File: src/rtl/bcd_pkg.sv
// Shared constants, FSM encoding and sizing helper for the digit-serial BCD adder.
// Optional nines-complement subtract path is enabled by defining BCD_SUB_EN.
package bcd_pkg;

    localparam int BCD_DIGIT_W = 4;
    localparam int BCD_MAX     = 9;
    localparam int BCD_CORR    = 6;

    localparam logic [1:0] ST_IDLE = 2'd0;
    localparam logic [1:0] ST_RUN  = 2'd1;
    localparam logic [1:0] ST_DONE = 2'd2;

    function automatic int idx_width(input int n);
        return (n > 1) ? $clog2(n) : 1;
    endfunction

    localparam int DEF_DIGITS    = 8;
    localparam int DEF_IDX_W     = idx_width(DEF_DIGITS);

endpackage

File: src/rtl/bcd_digit_add.sv
// Single-digit BCD adder with decimal correction and out-of-range flag.
// Purely combinational; the top reuses one instance for every digit step.
module bcd_digit_add
    import bcd_pkg::*;
(
    input  logic [BCD_DIGIT_W-1:0] a,
    input  logic [BCD_DIGIT_W-1:0] b,
    input  logic                   cin,
    output logic [BCD_DIGIT_W-1:0] s,
    output logic                   cout,
    output logic                   bad
);

    logic [BCD_DIGIT_W:0] t;
    logic [BCD_DIGIT_W:0] tc;

    always_comb begin
        t    = {1'b0, a} + {1'b0, b} + {{BCD_DIGIT_W{1'b0}}, cin};
        tc   = t + (BCD_DIGIT_W+1)'(BCD_CORR);
        cout = t > (BCD_DIGIT_W+1)'(BCD_MAX);
        s    = cout ? tc[BCD_DIGIT_W-1:0] : t[BCD_DIGIT_W-1:0];
        bad  = (a > BCD_DIGIT_W'(BCD_MAX)) | (b > BCD_DIGIT_W'(BCD_MAX));
    end

endmodule

File: src/rtl/bcd_serial_adder.sv
// Digit-serial packed-BCD adder, one digit per clock, LSD first, with start/ack handshake.
// Define BCD_SUB_EN to enable A - B via nines complement of B when sub_i is set.
module bcd_serial_adder
    import bcd_pkg::*;
#(
    parameter int NUM_DIGITS = 8
) (
    input  logic                              clk,
    input  logic                              rst_n,
    input  logic                              start_i,
    input  logic [BCD_DIGIT_W*NUM_DIGITS-1:0] a_i,
    input  logic [BCD_DIGIT_W*NUM_DIGITS-1:0] b_i,
    input  logic                              cin_i,
    input  logic                              sub_i,
    input  logic                              ack_i,
    output logic                              ready_o,
    output logic                              valid_o,
    output logic [BCD_DIGIT_W*NUM_DIGITS-1:0] sum_o,
    output logic                              cout_o,
    output logic                              invalid_o
);

    localparam int W  = BCD_DIGIT_W * NUM_DIGITS;
    localparam int IW = idx_width(NUM_DIGITS);
    localparam logic [IW-1:0] LAST = IW'(NUM_DIGITS - 1);

    logic [1:0]    state_q, state_d;
    logic [W-1:0]  a_q, a_d;
    logic [W-1:0]  b_q, b_d;
    logic [W-1:0]  sum_q, sum_d;
    logic [IW-1:0] idx_q, idx_d;
    logic          carry_q, carry_d;
    logic          cout_q, cout_d;
    logic          inv_q, inv_d;

    logic [BCD_DIGIT_W-1:0] a_dig, b_dig, s_dig;
    logic                   c_dig, bad_dig;

    assign a_dig = a_q[BCD_DIGIT_W-1:0];

`ifdef BCD_SUB_EN
    logic sub_q, sub_d;

    // 9-b maps raw 10..15 onto 15..10, so the bad flag still tracks raw b
    assign b_dig = sub_q
                 ? BCD_DIGIT_W'(BCD_DIGIT_W'(BCD_MAX) - b_q[BCD_DIGIT_W-1:0])
                 : b_q[BCD_DIGIT_W-1:0];

    always_comb begin
        sub_d = sub_q;
        if (ready_o && start_i) begin
            sub_d = sub_i;
        end
    end

    always_ff @(posedge clk) begin
        if (!rst_n) begin
            sub_q <= 1'b0;
        end else begin
            sub_q <= sub_d;
        end
    end
`else
    logic unused_sub;

    assign unused_sub = sub_i;
    assign b_dig      = b_q[BCD_DIGIT_W-1:0];
`endif

    bcd_digit_add u_digit (
        .a    (a_dig),
        .b    (b_dig),
        .cin  (carry_q),
        .s    (s_dig),
        .cout (c_dig),
        .bad  (bad_dig)
    );

    always_comb begin
        state_d = state_q;
        a_d     = a_q;
        b_d     = b_q;
        sum_d   = sum_q;
        idx_d   = idx_q;
        carry_d = carry_q;
        cout_d  = cout_q;
        inv_d   = inv_q;
        unique case (state_q)
            ST_IDLE, ST_DONE: begin
                if (start_i) begin
                    state_d = ST_RUN;
                    a_d     = a_i;
                    b_d     = b_i;
                    sum_d   = '0;
                    idx_d   = '0;
                    carry_d = cin_i;
                    cout_d  = 1'b0;
                    inv_d   = 1'b0;
                end else if (state_q == ST_DONE && ack_i) begin
                    state_d = ST_IDLE;
                end
            end
            ST_RUN: begin
                sum_d[int'(idx_q)*BCD_DIGIT_W +: BCD_DIGIT_W] = s_dig;
                carry_d = c_dig;
                inv_d   = inv_q | bad_dig;
                a_d     = a_q >> BCD_DIGIT_W;
                b_d     = b_q >> BCD_DIGIT_W;
                if (idx_q == LAST) begin
                    state_d = ST_DONE;
                    cout_d  = c_dig;
                end else begin
                    idx_d = idx_q + IW'(1);
                end
            end
            default: state_d = ST_IDLE;
        endcase
    end

    always_ff @(posedge clk) begin
        if (!rst_n) begin
            state_q <= ST_IDLE;
            a_q     <= '0;
            b_q     <= '0;
            sum_q   <= '0;
            idx_q   <= '0;
            carry_q <= 1'b0;
            cout_q  <= 1'b0;
            inv_q   <= 1'b0;
        end else begin
            state_q <= state_d;
            a_q     <= a_d;
            b_q     <= b_d;
            sum_q   <= sum_d;
            idx_q   <= idx_d;
            carry_q <= carry_d;
            cout_q  <= cout_d;
            inv_q   <= inv_d;
        end
    end

    assign ready_o   = (state_q == ST_IDLE) || (state_q == ST_DONE);
    assign valid_o   = (state_q == ST_DONE);
    assign sum_o     = sum_q;
    assign cout_o    = cout_q;
    assign invalid_o = inv_q;

endmodule

File: config.mk
export PLATFORM = ihp-sg13g2
export DESIGN_NAME = bcd_serial_adder
export DESIGN_NICKNAME = d
export VERILOG_FILES = /design/src/rtl/bcd_pkg.sv /design/src/rtl/bcd_digit_add.sv /design/src/rtl/bcd_serial_adder.sv
export SDC_FILE = /design/constraint.sdc
export NUM_CORES = 1
export LEC_CHECK = 0
export BUFFER_PORTS_ARGS = -buffer_cell sg13g2_buf_2
export CORE_UTILIZATION = 30
export CTS_CLUSTER_DIAMETER = 50
export DETAILED_ROUTE_END_ITERATION = 8
export SLEW_MARGIN = 20
export SYNTH_ARGS = -nofsm -noshare
export SYNTH_HDL_FRONTEND = slang
export SYNTH_SLANG_ARGS = --single-unit
File: constraint.sdc
create_clock -name clk -period 1.6 [get_ports clk]
set_input_delay 0.32 -clock clk [delete_from_list [all_inputs] [get_ports clk]]
set_output_delay 0.32 -clock clk [all_outputs]
set_load 0.02 [all_outputs]
==> key figures, run 1 <==
Outcome
  – Outcome: complete, but fails checks
  – Failing checks: max-fanout violations

Floorplanning
  – Die Height: around 220 um
  – # Taps: 0
  – Die Area: a little under 50000 um^2
  – Core area: 34700 um^2
  – Ports: 106
  – Starting Density: between 30% and 40%
  – Die W: 223 um
  – Row count: 49

Detailed routing
  – Vias per cell: between 5 and 6
  – Total number of vias: ~5400
  – DRT Pass-1 Iters: 4
  – # DRC: 0
  – Metal2 wire length: ~12 mm
  – Routed Antenna Nets: 0
  – Metal3 routed WL: between 10 and 15 mm
  – Detail-routed net length per standard cell: roughly 23 um
  – Initial DRC Count: 250
  – Metal4 wire length: 507 um
  – Routed wire length: roughly 23 mm

Yosys
  – Post-synth top area share: between 40% and 50%
  – Simple-Gate Fraction of Synth Area: 26.3%
  – Post-synth top cells: nand2_1 (154), a21oi_1 (136), dfrbpq_1 (104)
  – Xor/xnor cell area share of the yosys netlist: less than 1%
  – Sequential-to-total area share from yosys stat: just under 50%
  – Mapped cell area: 10600 um^2
  – Area leader, netlist: dfrbpq_1
  – Area contributors post-synth: dfrbpq_1 (48%), a21oi_1 (12%), nand2_1 (11%), nor2_1 (6.7%), buf_1 (3.8%)
  – Synth Flop Type: dfrbpq_1
  – Synth Instances: 735
  – Syn avg cell area: around 14 um^2
  – Most frequent cell after synthesis: nand2_1
  – Yosys cell types: 33
  – Complex-gate fraction of the synthesized area: about 17%
  – Largest family of logic cells by synthesized area: simple AND/OR/NAND/NOR gates
  – Number of synthesized register bits: 104
  – Multiplexer share of the synthesized area: 1.37%
  – Synth Warn #: 1

Hold path
  – Hold Startpoint: b_i[31]
  – HP Class: in2reg

Pwr
  – Pwr/cell area: 500 nW/um^2
  – Worst VDD drop: roughly 22 mV
  – Pwr Total: between 0.006 and 0.007 W
  – P_leak: 1380 nW

Worst setup path
  – R2R setup slack: between 100 and 150 ps
  – Kind of critical path: reg2reg
  – Worst path required time: about 1800 ps
  – CP Launch Point: a_q[0]
  – Critical Path Sink: sum_o[26]
  – R2r startpoint: a_q[0]
  – CP arrival: 1640 ps
  – FF-to-FF End: sum_o[26]
  – Crit path max fanout: 8
  – Worst reg2reg path depth: 8
  – Critical Path Sink Type: flip-flop
  – Startpoint types: flip-flop

Cells and area
  – Area of the multi-input gates: roughly 4800 um^2
  – Share of layout cells above drive strength 1: between 10% and 20%
  – Synth-to-layout area growth: 25.6%
  – Filler cells: between 2000 and 2500
  – Ant. Diodes: 0
  – FF/Latch Area: just over 5000 um^2
  – Util after Layout: 38.3%
  – Nets: ~1100
  – Non-Filler Instances: between 900 and 1000

STA
  – Tmin final: 1480 ps
  – Total negative slack: 0 ps
  – RSZ-0062 raised after global routing: false
  – Worst slew pin tran: 414 ps
  – Max-fanout violation count: 1
  – # setup viols final: 0
  – Min Hold Slack: between 200 and 250 ps
  – Clock skew: 5.93 ps
  – Max-slew violations: 0
  – Fin crit share: 92.4%
  – Maximum clock rate: roughly 0.68 GHz
  – Relative slew slack: 83.5%
  – Fin. Hold Viols: 0

GRT
  – Gr usage total: approximately 6.2%
  – Number of global-route vias before repair: 5682
  – First-pass GRT wire length: 35.5 mm
  – Grt ovf: 0
  – Initial antenna violation count: 0
  – Largest net degree at the start of global routing: 17

Clock network
  – Clock root cell: buf_8
  – CTS Sinks: roughly 100
  – CTS tree: done
  – Clock slew at reported path FFs: about 30 ps
  – Clk buf depth: 2
  – Worst skew pair latency: approximately 300 ps
  – TritonCTS buffer count: 17
  – CTS H-Tree Depth: 4

Placed design
  – # placed instances: approximately 960
  – GPL Wtd Cong: around 0.51
  – # port buffers: 104
  – DP HPWL: between 15 and 20 mm

Run
  – Total of max-cap violations: 0
[report_power, final]
group,switching [W],internal [W]
clock network,0.000795,0.00151
registers,0.0000466,0.00366
logic,0.000386,0.000233
[worst min-delay path by stage]
| stage | to | slack, ps | cells past startpoint |
|---|---|---|---|
| floorplan | a_q[28] | 280 | 2 |
| global placement | cout_o | 280 | 2 |
| detailed placement | cout_o | 290 | 2 |
| CTS | b_q[29] | 200 | 3 |
| global route | b_q[29] | 180 | 3 |
| finish | b_q[31] | 220 | 3 |
[what timing repair did]
action,CTS,global route
hold buffers,0,0
resized for setup,0,0
endpoints found under the hold margin,0,0
setup endpoints to repair,0,19
setup buffers,0,6
[per-layer routing]
metal	GRT usage [%]	share of wire, %	vias up
Metal1	-	-	2968
Metal2	15.3	53	2402
Metal3	10.1	45	76
Metal4	0.0887	2.2	2
Metal5	0	0.049	-
[cell families (layout without fill, tap and decap cells)]
| kind of cell | Yosys count | after routing |
|---|---|---|
| DFF | 104 | 104 |
| xor gates and xnor gates | 6 | 6 |
| AOI/OAI and AO/OA | 188 | 188 |
| other | 1 | 104 |
| and+or+nand+nor | 346 | 346 |
| muxes | 8 | 8 |
| buffers and inverters | 82 | 239 |
[sequential cells by signal, indices dropped and copies added, names as in the netlist]
| signal | cells |
|---|---|
| carry_q | 1 |
| a_q | 32 |
| invalid_o | 1 |
| idx_q | 3 |
| b_q | 32 |
| sum_o | 32 |
| state_q | 2 |
| cout_o | 1 |
[layout make-up]
class | count | area share [%]
flip-flops and latches | 104 | 38.4
multi-input cells | 548 | 36.3
repair buffers | 204 | 13.3
tie cells | 104 | 5.69
clock buffers | 17 | 5.65
inverters | 10 | 0.410
clock inverters | 8 | 0.328
[critical path, cell delays in order (launching register included)]
cell,delay (ps)
dfrbpq_1,180
buf_1,120
nand2_1,170
nand2_2,140
or4_1,220
a221oi_1,130
buf_1,190
nor4_1,90
nor3_1,110
[stage by stage]
| stage | setup WS, ps | cell area (um^2) |
|---|---|---|
| 2_1_floorplan | 325 | 11300 |
| 3_3_place_gp | 69.1 | 12400 |
| 3_5_place_dp | 43.2 | 12400 |
| 4_1_cts | 37.6 | 13200 |
| 5_1_grt | 0.943 | 13300 |
| 6_report | 122 | 13300 |
[placed cells by master, fill, tap and decap left out, types with 2 or more instances in the layout]
cell type,netlist,final
nor3_1,10,10
nor4_2,2,2
and4_1,5,5
nor4_1,9,9
a221oi_1,10,10
nand3_1,25,25
dfrbpq_1,104,104
nand4_1,7,7
a21o_1,3,3
inv_1,10,18
o21ai_1,25,25
nor2_1,98,98
a22oi_1,13,13
buf_1,55,83
nand2b_1,9,9
mux2_1,8,8
and2_1,9,9
tiehi,1,104
nand2_1,154,154
xnor2_1,2,2
buf_8,2,5
a21oi_1,136,136
or2_1,9,9
xor2_1,4,4
buf_16,0,16
buf_2,12,116
nor2b_1,4,4
Note: power is estimated with default switching activity, not from simulation.
==> inputs of run 2 (changes only) <==
- SYNTH_HIERARCHICAL: unset -> 1
==> key figures, run 2 <==
Placed design
  – # port buffers: 104 (unchanged)
  – GPL Wtd Cong: 0.516 (was 0.508)
  – DP HPWL: 17.0 mm (was 17.8 mm)

Clock network
  – CTS Sinks: 104 (unchanged)
  – Worst skew pair latency: 300 ps (about the same)
  – Clk buf depth: 2 (unchanged)
  – TritonCTS buffer count: 17 (unchanged)
  – CTS H-Tree Depth: 4 (unchanged)
  – CTS tree: done (unchanged)
  – Setup Buffers After CTS: 0 (unchanged)
  – Post-cts resize count: 0 (unchanged)
  – Clock root cell: buf_8 (unchanged)
  – Clock slew at reported path FFs: 30 ps (about the same)
  – Hold-fix buffers at CTS: 0 (unchanged)

Detailed routing
  – Metal2 wire length: 11.3 mm (was 11.9 mm)
  – Routed Antenna Nets: 0 (unchanged)
  – Total number of vias: 4901 (was 5448)
  – Initial DRC Count: 281 (was 250)
  – # DRC: 0 (unchanged)
  – Metal4 wire length: 212 um (was 507 um)
  – DRT Pass-1 Iters: 4 (unchanged)
  – Routed wire length: 21.5 mm (was 22.6 mm)
  – Vias per cell: 5.29 (was 5.48)
  – Detail-routed net length per standard cell: 23.2 um (was 22.8 um)
  – Metal3 routed WL: 9.98 mm (was 10.2 mm)

Pwr
  – Worst VDD drop: 6.40 mV (was 22.1 mV)
  – Pwr/cell area: 511 nW/um^2 (was 500 nW/um^2)
  – Pwr Total: 0.00692 W (was 0.00664 W)
  – P_leak: 1500 nW (was 1380 nW)

Yosys
  – Synth Instances: 672 (was 735)
  – Mapped cell area: 11200 um^2 (was 10600 um^2)
  – Area leader, netlist: dfrbpq_1 (unchanged)
  – Synth Flop Type: dfrbpq_1 (unchanged)
  – Most frequent cell after synthesis: inv_1 (was nand2_1)
  – Yosys cell types: 38 (was 33)
  – Area contributors post-synth: dfrbpq_1 (45%), mux2_1 (15%), a21oi_1 (6.3%), inv_1 (5.9%), o21ai_1 (5.9%) (was dfrbpq_1 (48%), a21oi_1 (12%), nand2_1 (11%), nor2_1 (6.7%), buf_1 (3.8%))
  – Post-synth top area share: 45.4% (was 48.2%)
  – Syn avg cell area: 16.7 um^2 (was 14.4 um^2)
  – Synth Warn #: 4 (was 1)
  – Sequential-to-total area share from yosys stat: 45.4% (was 48.2%)
  – Number of synthesized register bits: 104 (unchanged)
  – Post-synth top cells: inv_1 (122), dfrbpq_1 (104), mux2_1 (94) (was nand2_1 (154), a21oi_1 (136), dfrbpq_1 (104))

Worst setup path
  – Kind of critical path: reg2reg (unchanged)
  – CP arrival: 1620 ps (was 1640 ps)
  – Critical Path Sink Type: flip-flop (unchanged)
  – Crit path max fanout: 8 (unchanged)
  – CP Cell Sequence: a21o_2, a21oi_2, a22oi_1, a221oi_1, or4_1, and2_2, mux2_1 (was buf_1, nand2_1, nand2_2, or4_1, a221oi_1, buf_1, nor4_1, nor3_1)
  – CP peak stage delay: 230 ps (was 220 ps)
  – CP max stage cell: dfrbpq_1 (was or4_1)
  – Worst path required time: 1780 ps (was 1770 ps)
  – Worst reg2reg path depth: 7 (was 8)
  – Startpoint types: flip-flop (unchanged)

Hold path
  – Hold Path Stages: 3 (unchanged)
  – HP Class: in2reg (unchanged)

Floorplanning
  – Die Height: 228 um (was 223 um)
  – Core area: 36500 um^2 (was 34700 um^2)
  – Row count: 50 (was 49)
  – # Taps: 0 (unchanged)
  – Ports: 106 (unchanged)
  – Die W: 228 um (was 223 um)
  – Die Area: 52200 um^2 (was 49600 um^2)
  – Starting Density: 30.8% (was 30.5%)

GRT
  – Gr usage total: 5.56% (was 6.22%)
  – First-pass GRT wire length: 33.3 mm (was 35.5 mm)
  – Initial antenna violation count: 0 (unchanged)
  – Grt ovf: 0 (unchanged)
  – Largest net degree at the start of global routing: 17 (unchanged)
  – Number of global-route vias before repair: 5194 (was 5682)

STA
  – Max-slew violations: 0 (unchanged)
  – Fin. Hold Viols: 0 (unchanged)
  – Tmin final: 1440 ps (was 1480 ps)
  – # setup viols final: 0 (unchanged)
  – Relative slew slack: 86.5% (was 83.5%)
  – Fin crit share: 90.3% (was 92.4%)
  – Total negative slack: 0 ps (unchanged)
  – RSZ-0062 raised after global routing: false (unchanged)
  – Maximum clock rate: 0.692 GHz (was 0.677 GHz)
  – Clock skew: 9.14 ps (was 5.93 ps)
  – Max-fanout violation count: 1 (unchanged)
  – Worst slew pin tran: 338 ps (was 414 ps)

Outcome
  – Failing checks: max-fanout violations (unchanged)
  – Outcome: complete, but fails checks (unchanged)

Cells and area
  – Share of layout cells above drive strength 1: 17.0% (was 14.4%)
  – Filler cells: 2362 (was 2291)
  – Ant. Diodes: 0 (unchanged)
  – Most frequent cells in the layout: inv_1 (130), buf_2 (114), dfrbpq_1 (104), tiehi (104), mux2_1 (94) (was nand2_1 (154), a21oi_1 (136), buf_2 (116), dfrbpq_1 (104), tiehi (104))
  – Synth-to-layout area growth: 20.6% (was 25.6%)
  – Most common cell after layout, fill and taps aside: inv_1 (was nand2_1)
  – Nets: 990 (was 1059)

Run
  – Total of max-cap violations: 0 (unchanged)
-- run 2: changes by cell type after synthesis, sizes merged, moves of 48 or more --
| cell | change |
|---|---|
| o21ai | +48 |
| nor2 | -84 |
| a21oi | -57 |
| inv | +112 |
| nand2 | -137 |
| mux2 | +86 |
-- run 2: kinds of logic after synthesis --
| family | synth area share, % |
|---|---|
| buf+inv | 13.5 |
| compound gates | 13.8 |
| simple gates | 11.6 |
| flops | 45.4 |
| mux | 15.2 |
| xor+xnor | 0.517 |
| other cells | 0.0647 |
-- run 2: worst paths after layout --
path	startpoint	end	slack, ps
worst max-delay path	carry_q	sum_o[26]	160
worst min-delay path	b_i[31]	b_q[31]	190
worst max register to register	carry_q	sum_o[26]	160
worst min register to register	b_q[31]	b_q[31]	300
-- run 2: where the power goes --
part           internal (W)  switching, W
Sequential          0.00373     0.0000768
Combinational      0.000366      0.000437
Clock               0.00151      0.000795
Total               0.00561       0.00131
-- run 2: final cells by class --
| class | count | area [um^2] | share of cell area (%) |
|---|---|---|---|
| Clock buffer | 17 | 749 | 5.54 |
| Clock inverter | 8 | 43.5 | 0.322 |
| Inverter | 122 | 664 | 4.91 |
| Multi-Input combinational cell | 388 | 4610 | 34.1 |
| Sequential cell | 104 | 5090 | 37.6 |
| Tie cell | 104 | 755 | 5.58 |
| Timing Repair Buffer | 183 | 1620 | 11.9 |
-- run 2: layer usage --
layer	share of wire [%]	vias up	GRT usage [%]
Metal2	53	2138	13.1
Metal5	0	-	0
Metal4	0.99	0	0
Metal1	-	2704	-
Metal3	46	59	9.46
-- run 2: critical path: cells and delay by family (launching register included) --
family	cells	cell delay, ps
AO/OA/AOI/OAI	4	670
AND/OR/NAND/NOR	2	300
flip-flops	1	230
multiplexers	1	120
-- run 2: metrics by stage --
stage / util (%) / setup WS (ps) / cell area, um^2 / std cells / hold slack, ps
3_3_place_gp: 34.9 / 138 / 12700 / 901 / 293
3_5_place_dp: 34.9 / 110 / 12700 / 901 / 298
6_report: 37.1 / 155 / 13500 / 926 / 190
4_1_cts: 37.1 / 88.7 / 13500 / 926 / 169
5_1_grt: 37.1 / 11.4 / 13500 / 926 / 151
2_1_floorplan: - / 272 / 12000 / 775 / 280
==> inputs of run 3 (changes only) <==
- clock period: 1.6 -> 1.45 ns (I/O delays scaled with it)
==> key figures, run 3 (synthesis gave the netlist of run 2 again) <==
Clock network
  – Worst skew pair latency: 300 ps (about the same)
  – CTS tree: done (unchanged)
  – Clock slew at reported path FFs: 30 ps (about the same)
  – CTS Sinks: 104 (unchanged)
  – TritonCTS buffer count: 17 (unchanged)
  – CTS H-Tree Depth: 4 (unchanged)
  – Clk buf depth: 2 (unchanged)
  – Clock root cell: buf_8 (unchanged)

GRT
  – First-pass GRT wire length: 34.2 mm (was 33.3 mm)
  – Gr usage total: 5.72% (was 5.56%)
  – Largest net degree at the start of global routing: 17 (unchanged)
  – Initial antenna violation count: 0 (unchanged)
  – Grt ovf: 0 (unchanged)
  – Number of global-route vias before repair: 5327 (was 5194)

Outcome
  – Failing checks: max-fanout violations (unchanged)
  – Outcome: complete, but fails checks (unchanged)

Pwr
  – Pwr/cell area: 564 nW/um^2 (was 511 nW/um^2)
  – P_leak: 1490 nW (was 1500 nW)
  – Net load switching power: 0.00148 W (was 0.00131 W)
  – Pwr Total: 0.00769 W (was 0.00692 W)
  – Worst VDD drop: 6.71 mV (was 6.40 mV)
  – Sw Share: 19.2% (was 18.9%)
  – Internal power: 0.00622 W (was 0.00561 W)
  – Comb power frac: 11.9% (was 11.6%)
  – Clock Power Share: 33.5% (was 33.4%)
  – Seq pwr share: 54.7% (was 55.0%)

Floorplanning
  – Starting Density: 30.8% (unchanged)
  – Die W: 228 um (unchanged)
  – Core area: 36500 um^2 (unchanged)
  – # Taps: 0 (unchanged)
  – Row count: 50 (unchanged)
  – Die Area: 52200 um^2 (unchanged)
  – Die Height: 228 um (unchanged)
  – Ports: 106 (unchanged)

STA
  – Maximum clock rate: 0.738 GHz (was 0.692 GHz)
  – Worst slew pin tran: 272 ps (was 338 ps)
  – Final worst slack: 95.8 ps (was 155 ps)
  – Tmin final: 1350 ps (was 1440 ps)
  – Total negative slack: 0 ps (unchanged)
  – Min Hold Slack: 165 ps (was 190 ps)
  – RSZ-0062 raised after global routing: false (unchanged)
  – Fin. Hold Viols: 0 (unchanged)
  – Max-fanout violation count: 1 (unchanged)
  – # setup viols final: 0 (unchanged)
  – Clock skew: 4.63 ps (was 9.14 ps)
  – Relative slew slack: 89.1% (was 86.5%)
  – Fin crit share: 93.4% (was 90.3%)
  – Max-slew violations: 0 (unchanged)

Detailed routing
  – Metal2 wire length: 11.7 mm (was 11.3 mm)
  – Initial DRC Count: 258 (was 281)
  – Metal4 wire length: 282 um (was 212 um)
  – Detail-routed net length per standard cell: 23.4 um (was 23.2 um)
  – DRT Pass-1 Iters: 4 (unchanged)
  – Routed Antenna Nets: 0 (unchanged)
  – # DRC: 0 (unchanged)
  – Total number of vias: 4913 (was 4901)
  – Routed wire length: 21.9 mm (was 21.5 mm)
  – Metal3 routed WL: 9.89 mm (was 9.98 mm)
  – Vias per cell: 5.25 (was 5.29)

Worst setup path
  – Crit path max fanout: 8 (unchanged)
  – Startpoint types: flip-flop (unchanged)
  – Kind of critical path: reg2reg (unchanged)
  – Worst path required time: 1630 ps (was 1780 ps)
  – Critical Path Sink Type: flip-flop (unchanged)
  – CP arrival: 1540 ps (was 1620 ps)

Cells and area
  – Area of the multi-input gates: 4620 um^2 (was 4610 um^2)
  – Non-Filler Instances: 935 (was 926)
  – Most frequent cells in the layout: inv_1 (130), buf_2 (130), tiehi (104), dfrbpq_1 (100), mux2_1 (94) (was inv_1 (130), buf_2 (114), dfrbpq_1 (104), tiehi (104), mux2_1 (94))
  – Share of layout cells above drive strength 1: 19.1% (was 17.0%)
  – Synth-to-layout area growth: 21.6% (was 20.6%)
  – FF/Latch Area: 5100 um^2 (was 5090 um^2)
  – Nets: 999 (was 990)
  – Filler cells: 2340 (was 2362)
  – Ant. Diodes: 0 (unchanged)

Placed design
  – # port buffers: 104 (unchanged)
  – Place WS: 71.0 ps (was 110 ps)
  – DP HPWL: 17.0 mm (about the same)
  – # placed instances: 908 (was 901)
  – GPL Wtd Cong: 0.516 (about the same)

Run
  – Total of max-cap violations: 0 (unchanged)

Hold path
  – HP Class: in2reg (unchanged)
run 3: worst paths after layout:
path / start / to / slack [ps] / cells past startpoint
worst max-delay path: carry_q / sum_o[30] / 100 / 8
worst min-delay path: a_i[31] / a_q[31] / 160 / 3
worst max register to register: carry_q / sum_o[30] / 100 / 8
worst min register to register: b_q[29] / b_q[29] / 310 / 2
run 3: final cells by class:
class	count	area share, %
Clock buffer	17	5.49
Tie cell	104	5.53
Inverter	122	4.87
Sequential cell	104	37.4
Clock inverter	8	0.319
Timing Repair Buffer	192	12.6
Multi-Input combinational cell	388	33.8
run 3: what timing repair did:
action | 4_1_cts | 5_1_grt
hold buffers | 0 | 0
endpoints found under the setup margin | 0 | 24
setup buffers | 0 | 2
resized for setup | 0 | 7
run 3: power by group through the flow:
stage | logic [W] | clock network [W] | registers, W
final | 0.000914 | 0.00257 | 0.00421
after CTS | 0.000908 | 0.00263 | 0.00421
after floorplan | 0.000708 | 0 | 0.00421
after global routing | 0.00102 | 0.00274 | 0.00422
after detailed placement | 0.000903 | 0 | 0.00424
after global placement | 0.000889 | 0 | 0.00424
run 3: per-stage QoR:
stage | util [%] | cell area (um^2)
after floorplan | - | 12000
after global placement | 35.1 | 12800
after detailed placement | 35.2 | 12800
after CTS | 37.3 | 13600
after global routing | 37.4 | 13600
final | 37.4 | 13600
run 3: per-layer routing:
layer / up-vias / part of all wire (%) / global-route usage, %
Metal5: - / 0 / 0
Metal2: 2127 / 53 / 13.8
Metal1: 2724 / - / -
Metal4: 0 / 1.3 / 0
Metal3: 62 / 45 / 9.48
run 3: critical path, cell delays in order (launching register included):
cell and delay, ps:
dfrbpq_2 200, a21o_2 180, a21oi_2 110, mux2_1 180, nor4_1 150, or4_1 140
and2_1 100, buf_8 90, mux2_1 90
